### config.mk
export PLATFORM = asap7
export DESIGN_NAME = stage_sequencer
export DESIGN_NICKNAME = d
export VERILOG_FILES = /design/src/rtl/stage_sequencer.sv
export SDC_FILE = /design/constraint.sdc
export NUM_CORES = 1
export LEC_CHECK = 0
export BUFFER_PORTS_ARGS = -buffer_cell BUFx2_ASAP7_75t_R
export CORE_ASPECT_RATIO = 2
export CORE_MARGIN = 1
export CORE_UTILIZATION = 53
export CORNER = TC
export CTS_BUF_LIST = BUFx4_ASAP7_75t_R BUFx8_ASAP7_75t_R
export DETAILED_ROUTE_END_ITERATION = 8
export PLACE_DENSITY_LB_ADDON = 0.2
export SKIP_LAST_GASP = 1
export SLEW_MARGIN = 40
export SYNTH_ARGS = -nofsm -noshare
export SYNTH_HDL_FRONTEND = slang
export SYNTH_SLANG_ARGS = --single-unit
### constraint.sdc
# times in ps, capacitances in fF
create_clock -name Clock -period 450 [get_ports Clock]
set_input_delay 67.5 -clock Clock [delete_from_list [all_inputs] [get_ports Clock]]
set_output_delay 67.5 -clock Clock [all_outputs]
set_load 10 [all_outputs]
### src/rtl/stage_sequencer.sv
// Five-stage instruction sequencer.
// It steps a multicycle datapath through Fetch/Decode/Execute/Memory/WriteBack.
// It supports free-run and single-step operation, memory-write stalls with a
// stall watchdog, a HALT opcode, and counters for retired instructions and
// active cycles.
module stage_sequencer #(
  parameter int STALL_LIMIT = 15,
  parameter int COUNT_W     = 16
) (
  input  logic               Clock,
  input  logic               Reset,
  input  logic               Run,
  input  logic               StepMode,
  input  logic               Step,
  input  logic               Halt_Opcode,
  input  logic               WillWriteTo_Memory_H_RF_L,
  input  logic               MemReady,
  output logic [2:0]         Stage,
  output logic               Running,
  output logic               Halted,
  output logic               Fault,
  output logic               InstrDone,
  output logic [COUNT_W-1:0] InstrCount,
  output logic [COUNT_W-1:0] CycleCount
);

  // The stall counter must be able to hold STALL_LIMIT itself.
  localparam int STALL_W = (STALL_LIMIT < 1) ? 1 : $clog2(STALL_LIMIT + 1);

  localparam logic [2:0] STAGE_NONE  = 3'd0;
  localparam logic [2:0] STAGE_FETCH = 3'd1;
  localparam logic [2:0] STAGE_DEC   = 3'd2;
  localparam logic [2:0] STAGE_EXE   = 3'd3;
  localparam logic [2:0] STAGE_MEM   = 3'd4;
  localparam logic [2:0] STAGE_WB    = 3'd5;

  typedef enum logic [1:0] {
    IDLE   = 2'd0,
    ACTIVE = 2'd1,
    HALTED = 2'd2
  } state_t;

  state_t               state_q;
  state_t               state_d;
  logic [2:0]           stage_d;
  logic [STALL_W-1:0]   stall_cnt_q;
  logic [STALL_W-1:0]   stall_cnt_d;
  logic                 step_q;
  logic                 fault_d;
  logic                 done_d;
  logic [COUNT_W-1:0]   instr_cnt_d;
  logic [COUNT_W-1:0]   cycle_cnt_d;
  logic                 step_edge;
  logic                 mem_stall;

  // A button press counts once, on the cycle the level first rises.
  assign step_edge = Step & ~step_q;

  // Memory stage waits while a RAM write is pending and RAM is not ready.
  assign mem_stall = (Stage == STAGE_MEM) & WillWriteTo_Memory_H_RF_L & ~MemReady;

  // Next-state, stage advance, stall watchdog, retire and counter updates.
  always_comb begin
    state_d     = state_q;
    stage_d     = Stage;
    stall_cnt_d = '0;
    fault_d     = Fault;
    done_d      = 1'b0;
    instr_cnt_d = InstrCount;
    cycle_cnt_d = CycleCount;

    case (state_q)
      IDLE: begin
        stage_d = STAGE_NONE;
        if (StepMode ? step_edge : Run) begin
          state_d = ACTIVE;
          stage_d = STAGE_FETCH;
        end
      end

      ACTIVE: begin
        cycle_cnt_d = CycleCount + COUNT_W'(1);
        case (Stage)
          STAGE_FETCH: stage_d = STAGE_DEC;
          STAGE_DEC: begin
            if (Halt_Opcode) begin
              state_d     = HALTED;
              stage_d     = STAGE_NONE;
              done_d      = 1'b1;
              instr_cnt_d = InstrCount + COUNT_W'(1);
            end else begin
              stage_d = STAGE_EXE;
            end
          end
          STAGE_EXE: stage_d = STAGE_MEM;
          STAGE_MEM: begin
            if (mem_stall) begin
              if (stall_cnt_q == STALL_W'(STALL_LIMIT)) begin
                state_d = HALTED;
                stage_d = STAGE_NONE;
                fault_d = 1'b1;
              end else begin
                stall_cnt_d = stall_cnt_q + STALL_W'(1);
              end
            end else begin
              stage_d = STAGE_WB;
            end
          end
          STAGE_WB: begin
            done_d      = 1'b1;
            instr_cnt_d = InstrCount + COUNT_W'(1);
            if (!StepMode && Run) begin
              stage_d = STAGE_FETCH;
            end else begin
              state_d = IDLE;
              stage_d = STAGE_NONE;
            end
          end
          default: stage_d = STAGE_FETCH;
        endcase
      end

      HALTED: begin
        stage_d = STAGE_NONE;
      end

      default: begin
        state_d = IDLE;
        stage_d = STAGE_NONE;
      end
    endcase
  end

  // State register; all outputs are flops so they change only on the edge.
  always_ff @(posedge Clock) begin
    if (Reset) begin
      state_q     <= IDLE;
      Stage       <= STAGE_NONE;
      Running     <= 1'b0;
      Halted      <= 1'b0;
      Fault       <= 1'b0;
      InstrDone   <= 1'b0;
      InstrCount  <= '0;
      CycleCount  <= '0;
      stall_cnt_q <= '0;
      step_q      <= 1'b0;
    end else begin
      state_q     <= state_d;
      Stage       <= stage_d;
      Running     <= (state_d == ACTIVE);
      Halted      <= (state_d == HALTED);
      Fault       <= fault_d;
      InstrDone   <= done_d;
      InstrCount  <= instr_cnt_d;
      CycleCount  <= cycle_cnt_d;
      stall_cnt_q <= stall_cnt_d;
      step_q      <= Step;
    end
  end

endmodule

==> metrics.txt, run 1 <==
core area 58.3 um^2; die area 96.0 um^2; final setup skew 3.49 ps; combined area of all synthesized cells 31.4 um^2; CP max-delay cell OR5x1_ASAP7_75t_R; largest net degree at the start of global routing 35; Routed WL per cell 1.43 um; cell count after placement 373; die span in x 7.45 um; Reg-to-Reg Start CycleCount[3]$_SDFFE_PP0P_; number of H-tree levels 2; Pwr Density 5330 nW/um^2; CP arrival 368 ps; maximum ir drop on the vdd rail 4.20 mV; buffers from clock root to sink, at most 2; endpoint kind of the worst setup timing path flip-flop; total of flip-flops plus latches after synthesis 44; PostCTS Resize Cnt 0; crit-path cells OR4x1 -> OR5x1 -> OR5x1 -> XNOR2x2 -> AND2x2; initial core utilization 53.9%; total negative setup slack 0 ps; number of nets in the finished design 308; Peak Freq approximately 3100 MHz; growth of design area from synthesis to finish 19.4%; Post-Synthesis Net Count 260; drt via density 5.82; commonest non-fill, non-tap cell in the layout INVx1_ASAP7_75t_R; number of buffers added by the clock tree synthesis step 5; final hold vios 0; Final Non-Filler Cells 381; part of the Yosys area used for sequential elements 40.8%; count of unique library cells instantiated by Yosys 27; Clk Latency, worst-skew pair 58 ps; vias in the first global route ~2200; kind of critical path reg -> reg; Hold Crit Class in -> reg; global route overflow 0; row count 40; placer congestion estimate ~0.53; clock sink total 44; Post-CTS Setup Inserts 0; smallest setup slack after layout 129 ps; Worst Hold Endpoint InstrCount[10]$_SDFFE_PP0P_; kind of start point of the critical path flip-flop; initial detailed-routing violation count 16; smallest hold slack 27.2 ps; antenna-violating nets left 0; dpl ws 130 ps; setup violation total in the final timing report 0; Final min period 321 ps; R2R Path End CycleCount[15]$_SDFFE_PP0P_; cell depth of the worst flop-to-flop path 5; total wirelength of the detailed-routed design 545 um; Max-cap violations 0; clock transition at the registers of the reported paths between 20 and 30 ps; worst relative slew slack 71.4%; final cycle utilization of the critical path between 70% and 80%; floorplan die height 12.9 um; Req. time, crit path 497 ps; crit path launch CycleCount[3]$_SDFFE_PP0P_; quantity of I/O buffers inserted on ports 46; final antenna diode count 0; hold-fix buffers at CTS 0; top library cells by usage in the layout, fill and taps aside 47 x INVx1_ASAP7_75t_R, 46 x BUFx2_ASAP7_75t_R, 44 x DFFHQNx1_ASAP7_75t_R; routed vias 2217; wire length of the first global-routing pass 918 um; Mean Syn Cell Area 0.125 um^2; run status complete, no violations; RSZ-0062 raised after global routing false; filler instances about 340; start point of the worst min-delay path Reset; slowest cell delay on critical path ~83 ps; setup slack, reg-to-reg roughly 130 ps; cell count after synthesis approximately 250; All-Layer GR Usage between 7 and 8%; count of boundary I/O pins 47; most prevalent standard cell on the critical path OR5x1_ASAP7_75t_R; fraction of layout cells with a size suffix above 1 32.2%; transition time of the tightest slew-check pin 91.4 ps; Leakage 0.0345 uW; count of yosys warnings during synthesis 1; critical-path maximum fanout 12; clock tree from TritonCTS done; final count of pins violating max slew 0; First-pass DRT Iterations 4; Root Driver BUFx4_ASAP7_75t_R; number of instances on the worst hold path 2; number of DRC violations after detailed routing 0; HPWL Detailed between 400 and 500 um
flip-flops by register name (all words and copies together), names as in the netlist:
name,flops
Halted,1
Stage,3
InstrCount,16
CycleCount,16
Fault,1
InstrDone,1
Running,1
step_q,1
stall_cnt_q,4
where the power goes:
part | internal, uW | switching [uW] | leakage (uW) | total [uW]
clock | 23.8 | 40.9 | 0.000929 | 64.7
sequential | 117 | 1.90 | 0.00965 | 119
combinational | 6.17 | 10.6 | 0.0240 | 16.8
final cells by class:
cell class,instances,area [um^2],share of cell area [%]
flip-flops and latches,44,12.8,34.2
clock buffers,5,0.510,1.36
clock inverters,3,0.277,0.738
multi-input cells,154,16.0,42.7
inverters,48,2.13,5.67
repair buffers,47,3.44,9.17
well taps,80,2.33,6.21
kinds of logic after synthesis:
group	after synthesis	share of synthesized area, %
xor+xnor	9	4.59
buf+inv	54	8.21
simple gates	105	30.5
compound gates	40	15.9
flops	44	40.8
routing by layer:
layer / wire, um / track usage [%] / vias up
M7: 0 / 0 / -
M3: 274 / 14.9 / 78
M1: - / - / 948
M6: 0 / 0 / 0
M5: 21 / 2.89 / 0
M2: 212 / 14.2 / 1164
M4: 36 / 2.55 / 27
synth_stat cells (all sizes together):
library cell / instances / area share (%)
AOI221: 1 / 0.65
OAI21: 9 / 3.3
OR5: 7 / 2.6
OA211: 3 / 1.1
INV: 48 / 6.8
AOI211: 2 / 1.1
DFFHQN: 44 / 41
NOR2: 3 / 0.83
OR2: 6 / 1.7
OR3: 19 / 5.3
OA21: 2 / 0.65
AO32: 2 / 0.74
BUF: 6 / 1.4
XNOR2: 8 / 4.1
AO31: 3 / 2.2
AND4: 4 / 1.3
XOR2: 1 / 0.51
AND3: 27 / 7.5
AND2: 17 / 4.7
AO21: 11 / 3.1
NAND2: 12 / 3.3
AOI21: 5 / 1.9
AO22: 1 / 0.42
OA31: 1 / 0.70
OR4: 10 / 3.2
metrics by stage:
step / utilization (%) / cell area [um^2] / total power (uW)
floorplan: - / 31.4 / 137
detailed placement: 63.0 / 36.8 / 141
CTS: 64.4 / 37.5 / 202
global placement: 63.0 / 36.8 / 140
global route: 64.4 / 37.5 / 206
finish: 64.4 / 37.5 / 200
how the worst max path moves through the flow:
stage	slack, ps	cells past startpoint	endpoint
floorplan	131	6	CycleCount[14]$_SDFFE_PP0P_
global route	121	5	CycleCount[15]$_SDFFE_PP0P_
global placement	136	5	CycleCount[15]$_SDFFE_PP0P_
finish	129	5	CycleCount[15]$_SDFFE_PP0P_
detailed placement	130	5	CycleCount[15]$_SDFFE_PP0P_
CTS	130	5	CycleCount[15]$_SDFFE_PP0P_
critical path: cells and delay by family (launching register included):
family	cells	cell delay, ps
and+or+nand+nor	4	209
DFF	1	68
xor gates and xnor gates	1	32
No activity file was read; power rests on OpenSTA's default activity.
==> run 2, diff against run 1 <==
Settings changed: CORE_UTILIZATION 53 to 52.
Clock period 450 ps to 290 ps, I/O delays scaled along.
==> metrics.txt, run 2 (same netlist as run 1, synthesis figures left out) <==
run status complete, no violations; R2R Path End CycleCount[9]$_SDFFE_PP0P_; smallest hold slack 5.63 ps; number of nets in the finished design 330; setup violation total in the final timing report 0; cell depth of the worst flop-to-flop path 6; final antenna diode count 0; largest registers in the final layout CycleCount: 16 flops, InstrCount: 16 flops, stall_cnt_q: 4 flops; cell count after placement 395; number of H-tree levels 2; dpl ws 13.0 ps; Final min period 276 ps; final hold vios 0; M4 WL post-DR 37 um; floorplan die height roughly 13 um; wire length of the first global-routing pass 988 um; largest net degree at the start of global routing 35; initial core utilization 53.4%; First-pass DRT Iterations 2; Clock Power Share 34.2%; Root Driver BUFx4_ASAP7_75t_R; count of boundary I/O pins 47; row count 40; fraction of layout cells with a size suffix above 1 37.8%; initial detailed-routing violation count 29; Hold Crit Class in -> reg; die span in x 7.50 um; internal power 247 uW; Post-CTS Setup Inserts 0; switching share of power 23.4%; Clk Latency, worst-skew pair 57 ps; Routed M2 length 188 um; final count of pins violating max slew 0; Peak Freq 3620 MHz; Worst setup endpoint CycleCount[9]$_SDFFE_PP0P_; clock tree from TritonCTS done; start point of the worst min-delay path Step; transition time of the tightest slew-check pin 87.0 ps; crit path launch CycleCount[3]$_SDFFE_PP0P_; HPWL Detailed 473 um; Switch Pwr 75.4 uW; final core utilization 67.4%; All-Layer GR Usage 7.65%; commonest non-fill, non-tap cell in the layout BUFx2_ASAP7_75t_R; Leakage 0.0395 uW; quantity of I/O buffers inserted on ports 46; Final Non-Filler Cells slightly above 400; routed wl M3 roughly 330 um; final setup skew about 2.9 ps; CP arrival 321 ps; total wirelength of the detailed-routed design 581 um; core area between 50 and 60 um^2; Flop pwr share 57.0%; PostCTS Resize Cnt 0; number of DRC violations after detailed routing 0; setup slack, reg-to-reg 14 ps; worst relative slew slack 72.8%; clock sink total 44; routed vias 2328; RSZ-0062 raised after global routing false; growth of design area from synthesis to finish 26.3%; endpoint kind of the worst setup timing path flip-flop; Reg-to-Reg Start CycleCount[3]$_SDFFE_PP0P_; final cycle utilization of the critical path 95.2%; Max-cap violations 0; clock transition at the registers of the reported paths ~24 ps; antenna-violating nets left 0; global route overflow 0; die area approximately 100 um^2; hold-fix buffers at CTS 0; critical-path maximum fanout 10; kind of critical path reg -> reg; Total Power 322 uW; Routed WL per cell 1.44 um; kind of start point of the critical path flip-flop; vias in the first global route 2371; maximum ir drop on the vdd rail 5.88 mV; buffers from clock root to sink, at most 2; filler instances 345; placer congestion estimate 0.515; number of buffers added by the clock tree synthesis step 5; top library cells by usage in the layout, fill and taps aside 46 x BUFx2_ASAP7_75t_R, 44 x DFFHQNx1_ASAP7_75t_R, 44 x INVx1_ASAP7_75t_R; Req. time, crit path 335 ps; power share of the combinational group 8.8%; drt via density 5.78; Pwr Density 8120 nW/um^2; smallest setup slack after layout 14.0 ps
run 2: cell types whose count changed in the layout (fill, tap and decap cells not counted), sizes merged:
cell,before,now
INV,51,48
BUF,52,77
run 2: worst max-delay path, stage by stage (launching register included):
cell,delay [ps]
DFFHQNx1_ASAP7_75t_R,57
OR4x1_ASAP7_75t_R,43
OR5x1_ASAP7_75t_R,58
BUFx6f_ASAP7_75t_R,27
OR3x1_ASAP7_75t_R,31
XNOR2x2_ASAP7_75t_R,29
AND2x2_ASAP7_75t_R,19
run 2: metal layers:
layer,track usage [%],part of all wire [%]
M2,12.5,32
M3,18.3,56
M4,2.54,6.4
M5,3.52,4.5
M6,0,0
M7,0,0
run 2: power groups by stage:
stage,logic (uW),registers [uW],clock network [uW]
after CTS,28.5,183,111
after floorplan,22.4,190,0
final,28.3,183,110
after global routing,29.5,184,116
after detailed placement,28.4,191,0
after global placement,28.3,191,0
run 2: worst min-delay path by stage:
stage	depth (start not counted)	slack (ps)	end
global placement	1	61	InstrCount[13]$_SDFFE_PP0P_
detailed placement	1	62	InstrCount[13]$_SDFFE_PP0P_
floorplan	1	39	InstrCount[10]$_SDFFE_PP0P_
finish	2	6	step_q$_SDFF_PP0_
global route	2	4	step_q$_SDFF_PP0_
CTS	2	5	step_q$_SDFF_PP0_
run 2: through the flow:
stage	setup TNS (ps)	area, um^2
finish	0	39.7
floorplan	-8.74	31.5
CTS	0	39.7
detailed placement	0	38.8
global route	0	39.7
global placement	0	38.8
run 2: final cells by class:
type                       count  area [um^2]  share of cell area [%]
multi-input combinational    154         16.0                    40.4
clock buffer                   8        0.889                    2.24
tap                           80         2.33                    5.88
sequential                    44         12.8                    32.3
timing repair buffer          69         5.42                    13.7
inverter                      48         2.19                    5.51
==> run 3, diff against run 2 <==
Settings changed: CTS_CLUSTER_DIAMETER set to 10, SETUP_SLACK_MARGIN set to 5.0.
Clock period 290 ps to 250 ps, I/O delays scaled along.
==> metrics.txt, run 3 (same netlist as run 1, synthesis figures left out) <==
number of buffers added by the clock tree synthesis step 5; kind of start point of the critical path flip-flop; Flop pwr share 56.1%; die span in x 7.50 um; Clk Latency, worst-skew pair approximately 57 ps; largest delay contributor family on the critical path simple AND/OR/NAND/NOR gates; Peak Freq 3640 MHz; commonest non-fill, non-tap cell in the layout BUFx2_ASAP7_75t_R; slowest cell delay on critical path 58 ps; All-Layer GR Usage under 10%; final cycle utilization of the critical path 110%; Clock Power Share 33.6%; power share of the combinational group roughly a tenth; number of nets in the finished design 356; crit path launch CycleCount[5]$_SDFFE_PP0P_; kind of critical path reg -> reg; routed vias about 2500; initial detailed-routing violation count 30; total wirelength of the detailed-routed design 599 um; final antenna diode count 0; placed cell areas around 40 um^2; CP arrival 320 ps; drt via density 5.75; Hold Crit Class in -> reg; top library cells by usage in the layout, fill and taps aside 47 x BUFx2_ASAP7_75t_R, 44 x DFFHQNx1_ASAP7_75t_R, 44 x INVx1_ASAP7_75t_R, 44 x BUFx3_ASAP7_75t_R, 27 x AND3x1_ASAP7_75t_R; setup violation total in the final timing report 15; Root Driver BUFx4_ASAP7_75t_R; critical-path maximum fanout 6; Max-cap violations 0; HPWL Detailed around 470 um; clock tree from TritonCTS done; row count 40; endpoint kind of the worst setup timing path flip-flop; final setup skew about 3.2 ps; smallest setup slack after layout -24.4 ps; vias in the first global route 2499; clock transition at the registers of the reported paths 24 ps; fraction of layout cells with a size suffix above 1 43.1%; Pwr Density roughly 8900 nW/um^2; Leakage 0.0452 uW; First-pass DRT Iterations 2; initial core utilization 53.4%; worst relative slew slack 73.8%; transition time of the tightest slew-check pin roughly 84 ps; start point of the worst min-delay path Reset; CP max-delay cell OR5x1_ASAP7_75t_R; clock sink total 44; Switch Pwr 87.9 uW; count of boundary I/O pins 47; maximum ir drop on the vdd rail 7.40 mV; internal power 289 uW; number of DRC violations after detailed routing 0; Final min period 274 ps; final count of pins violating max slew 0; Layout Cell Area excl Fill 42.2 um^2; antenna-violating nets left 0; core area 58.9 um^2; RSZ-0062 raised after global routing true; final core utilization 71.6%; run status finished, violations left; final hold vios 0; global route overflow 0; die area 97.4 um^2; floorplan die height 13.0 um; Routed WL per cell between 1 and 1.5 um; largest net degree at the start of global routing 35; largest registers in the final layout CycleCount: 16 flops, InstrCount: 16 flops, stall_cnt_q: 4 flops; failing checks setup timing; number of H-tree levels 2; Total Power 377 uW; switching share of power 23.3%; number of buffer and inverter stages on the critical path 1; quantity of I/O buffers inserted on ports 46; buffers from clock root to sink, at most 2; Req. time, crit path between 200 and 300 ps; Reg-to-Reg Start CycleCount[5]$_SDFFE_PP0P_; filler instances 350; wire length of the first global-routing pass 995 um; crit-path cells OR4x1 -> OR5x1 -> BUFx3 -> OR3x1 -> XNOR2x2 -> AND2x2; growth of design area from synthesis to finish 34.1%; placer congestion estimate 0.541
run 3: cell count changes in the layout (fill, tap and decap cells not counted), sizes merged:
| cell | before | now |
|---|---|---|
| BUF | 77 | 102 |
run 3: final cells by class:
class	count	area [um^2]	area share [%]
multi-input combinational	154	16.1	38.1
tap	80	2.33	5.53
inverter	48	2.20	5.22
timing repair buffer	95	7.86	18.6
clock buffer	7	0.860	2.04
sequential	44	12.8	30.4
run 3: tightest hold or removal path, cell delays in order:
cell and delay [ps]:
BUFx2_ASAP7_75t_R 13, BUFx2_ASAP7_75t_R 23, NOR2x1_ASAP7_75t_R 14
run 3: metrics by stage:
step | instances | hold slack (ps) | setup slack (ps) | TNS (ps)
2_1_floorplan | 252 | 33.2 | -44.5 | -395
3_3_place_gp | 412 | 60.2 | -25.0 | -158
3_5_place_dp | 412 | 61.4 | -26.6 | -209
4_1_cts | 423 | 15.5 | -23.9 | -134
5_1_grt | 428 | 13.7 | -32.0 | -270
6_report | 428 | 15.7 | -24.4 | -163
run 3: timing repair:
action                                  4_1_cts  5_1_grt
setup buffers                                 2        5
resized for setup                             1        5
pin swaps                                    10       10
endpoints found under the setup margin       17       24
hold buffers                                  2        0
endpoints found under the hold margin         3        0
run 3: path summary, 6_finish.rpt:
kind / to / slack, ps / cells past startpoint
worst max-delay path: CycleCount[9]$_SDFFE_PP0P_ / -24 / 6
worst min-delay path: CycleCount[8]$_SDFFE_PP0P_ / 16 / 3
worst max register to register: CycleCount[9]$_SDFFE_PP0P_ / -24 / 6
worst min register to register: InstrCount[13]$_SDFFE_PP0P_ / 62 / 1
run 3: power by group through the flow:
stage,logic [uW],clock network [uW],registers [uW]
2_1_floorplan,25.9,0,221
3_3_place_gp,36.5,0,221
3_5_place_dp,36.7,0,221
6_report,38.8,127,212
5_1_grt,40.3,133,212
4_1_cts,37.3,128,212
run 3: layer usage:
metal	track usage, %	routed length (um)	part of all wire (%)
M4	2.79	43	7.2
M5	3.18	23	3.8
M3	18.7	340	57
M6	0	0	0
M7	0	0	0
M2	12.3	192	32
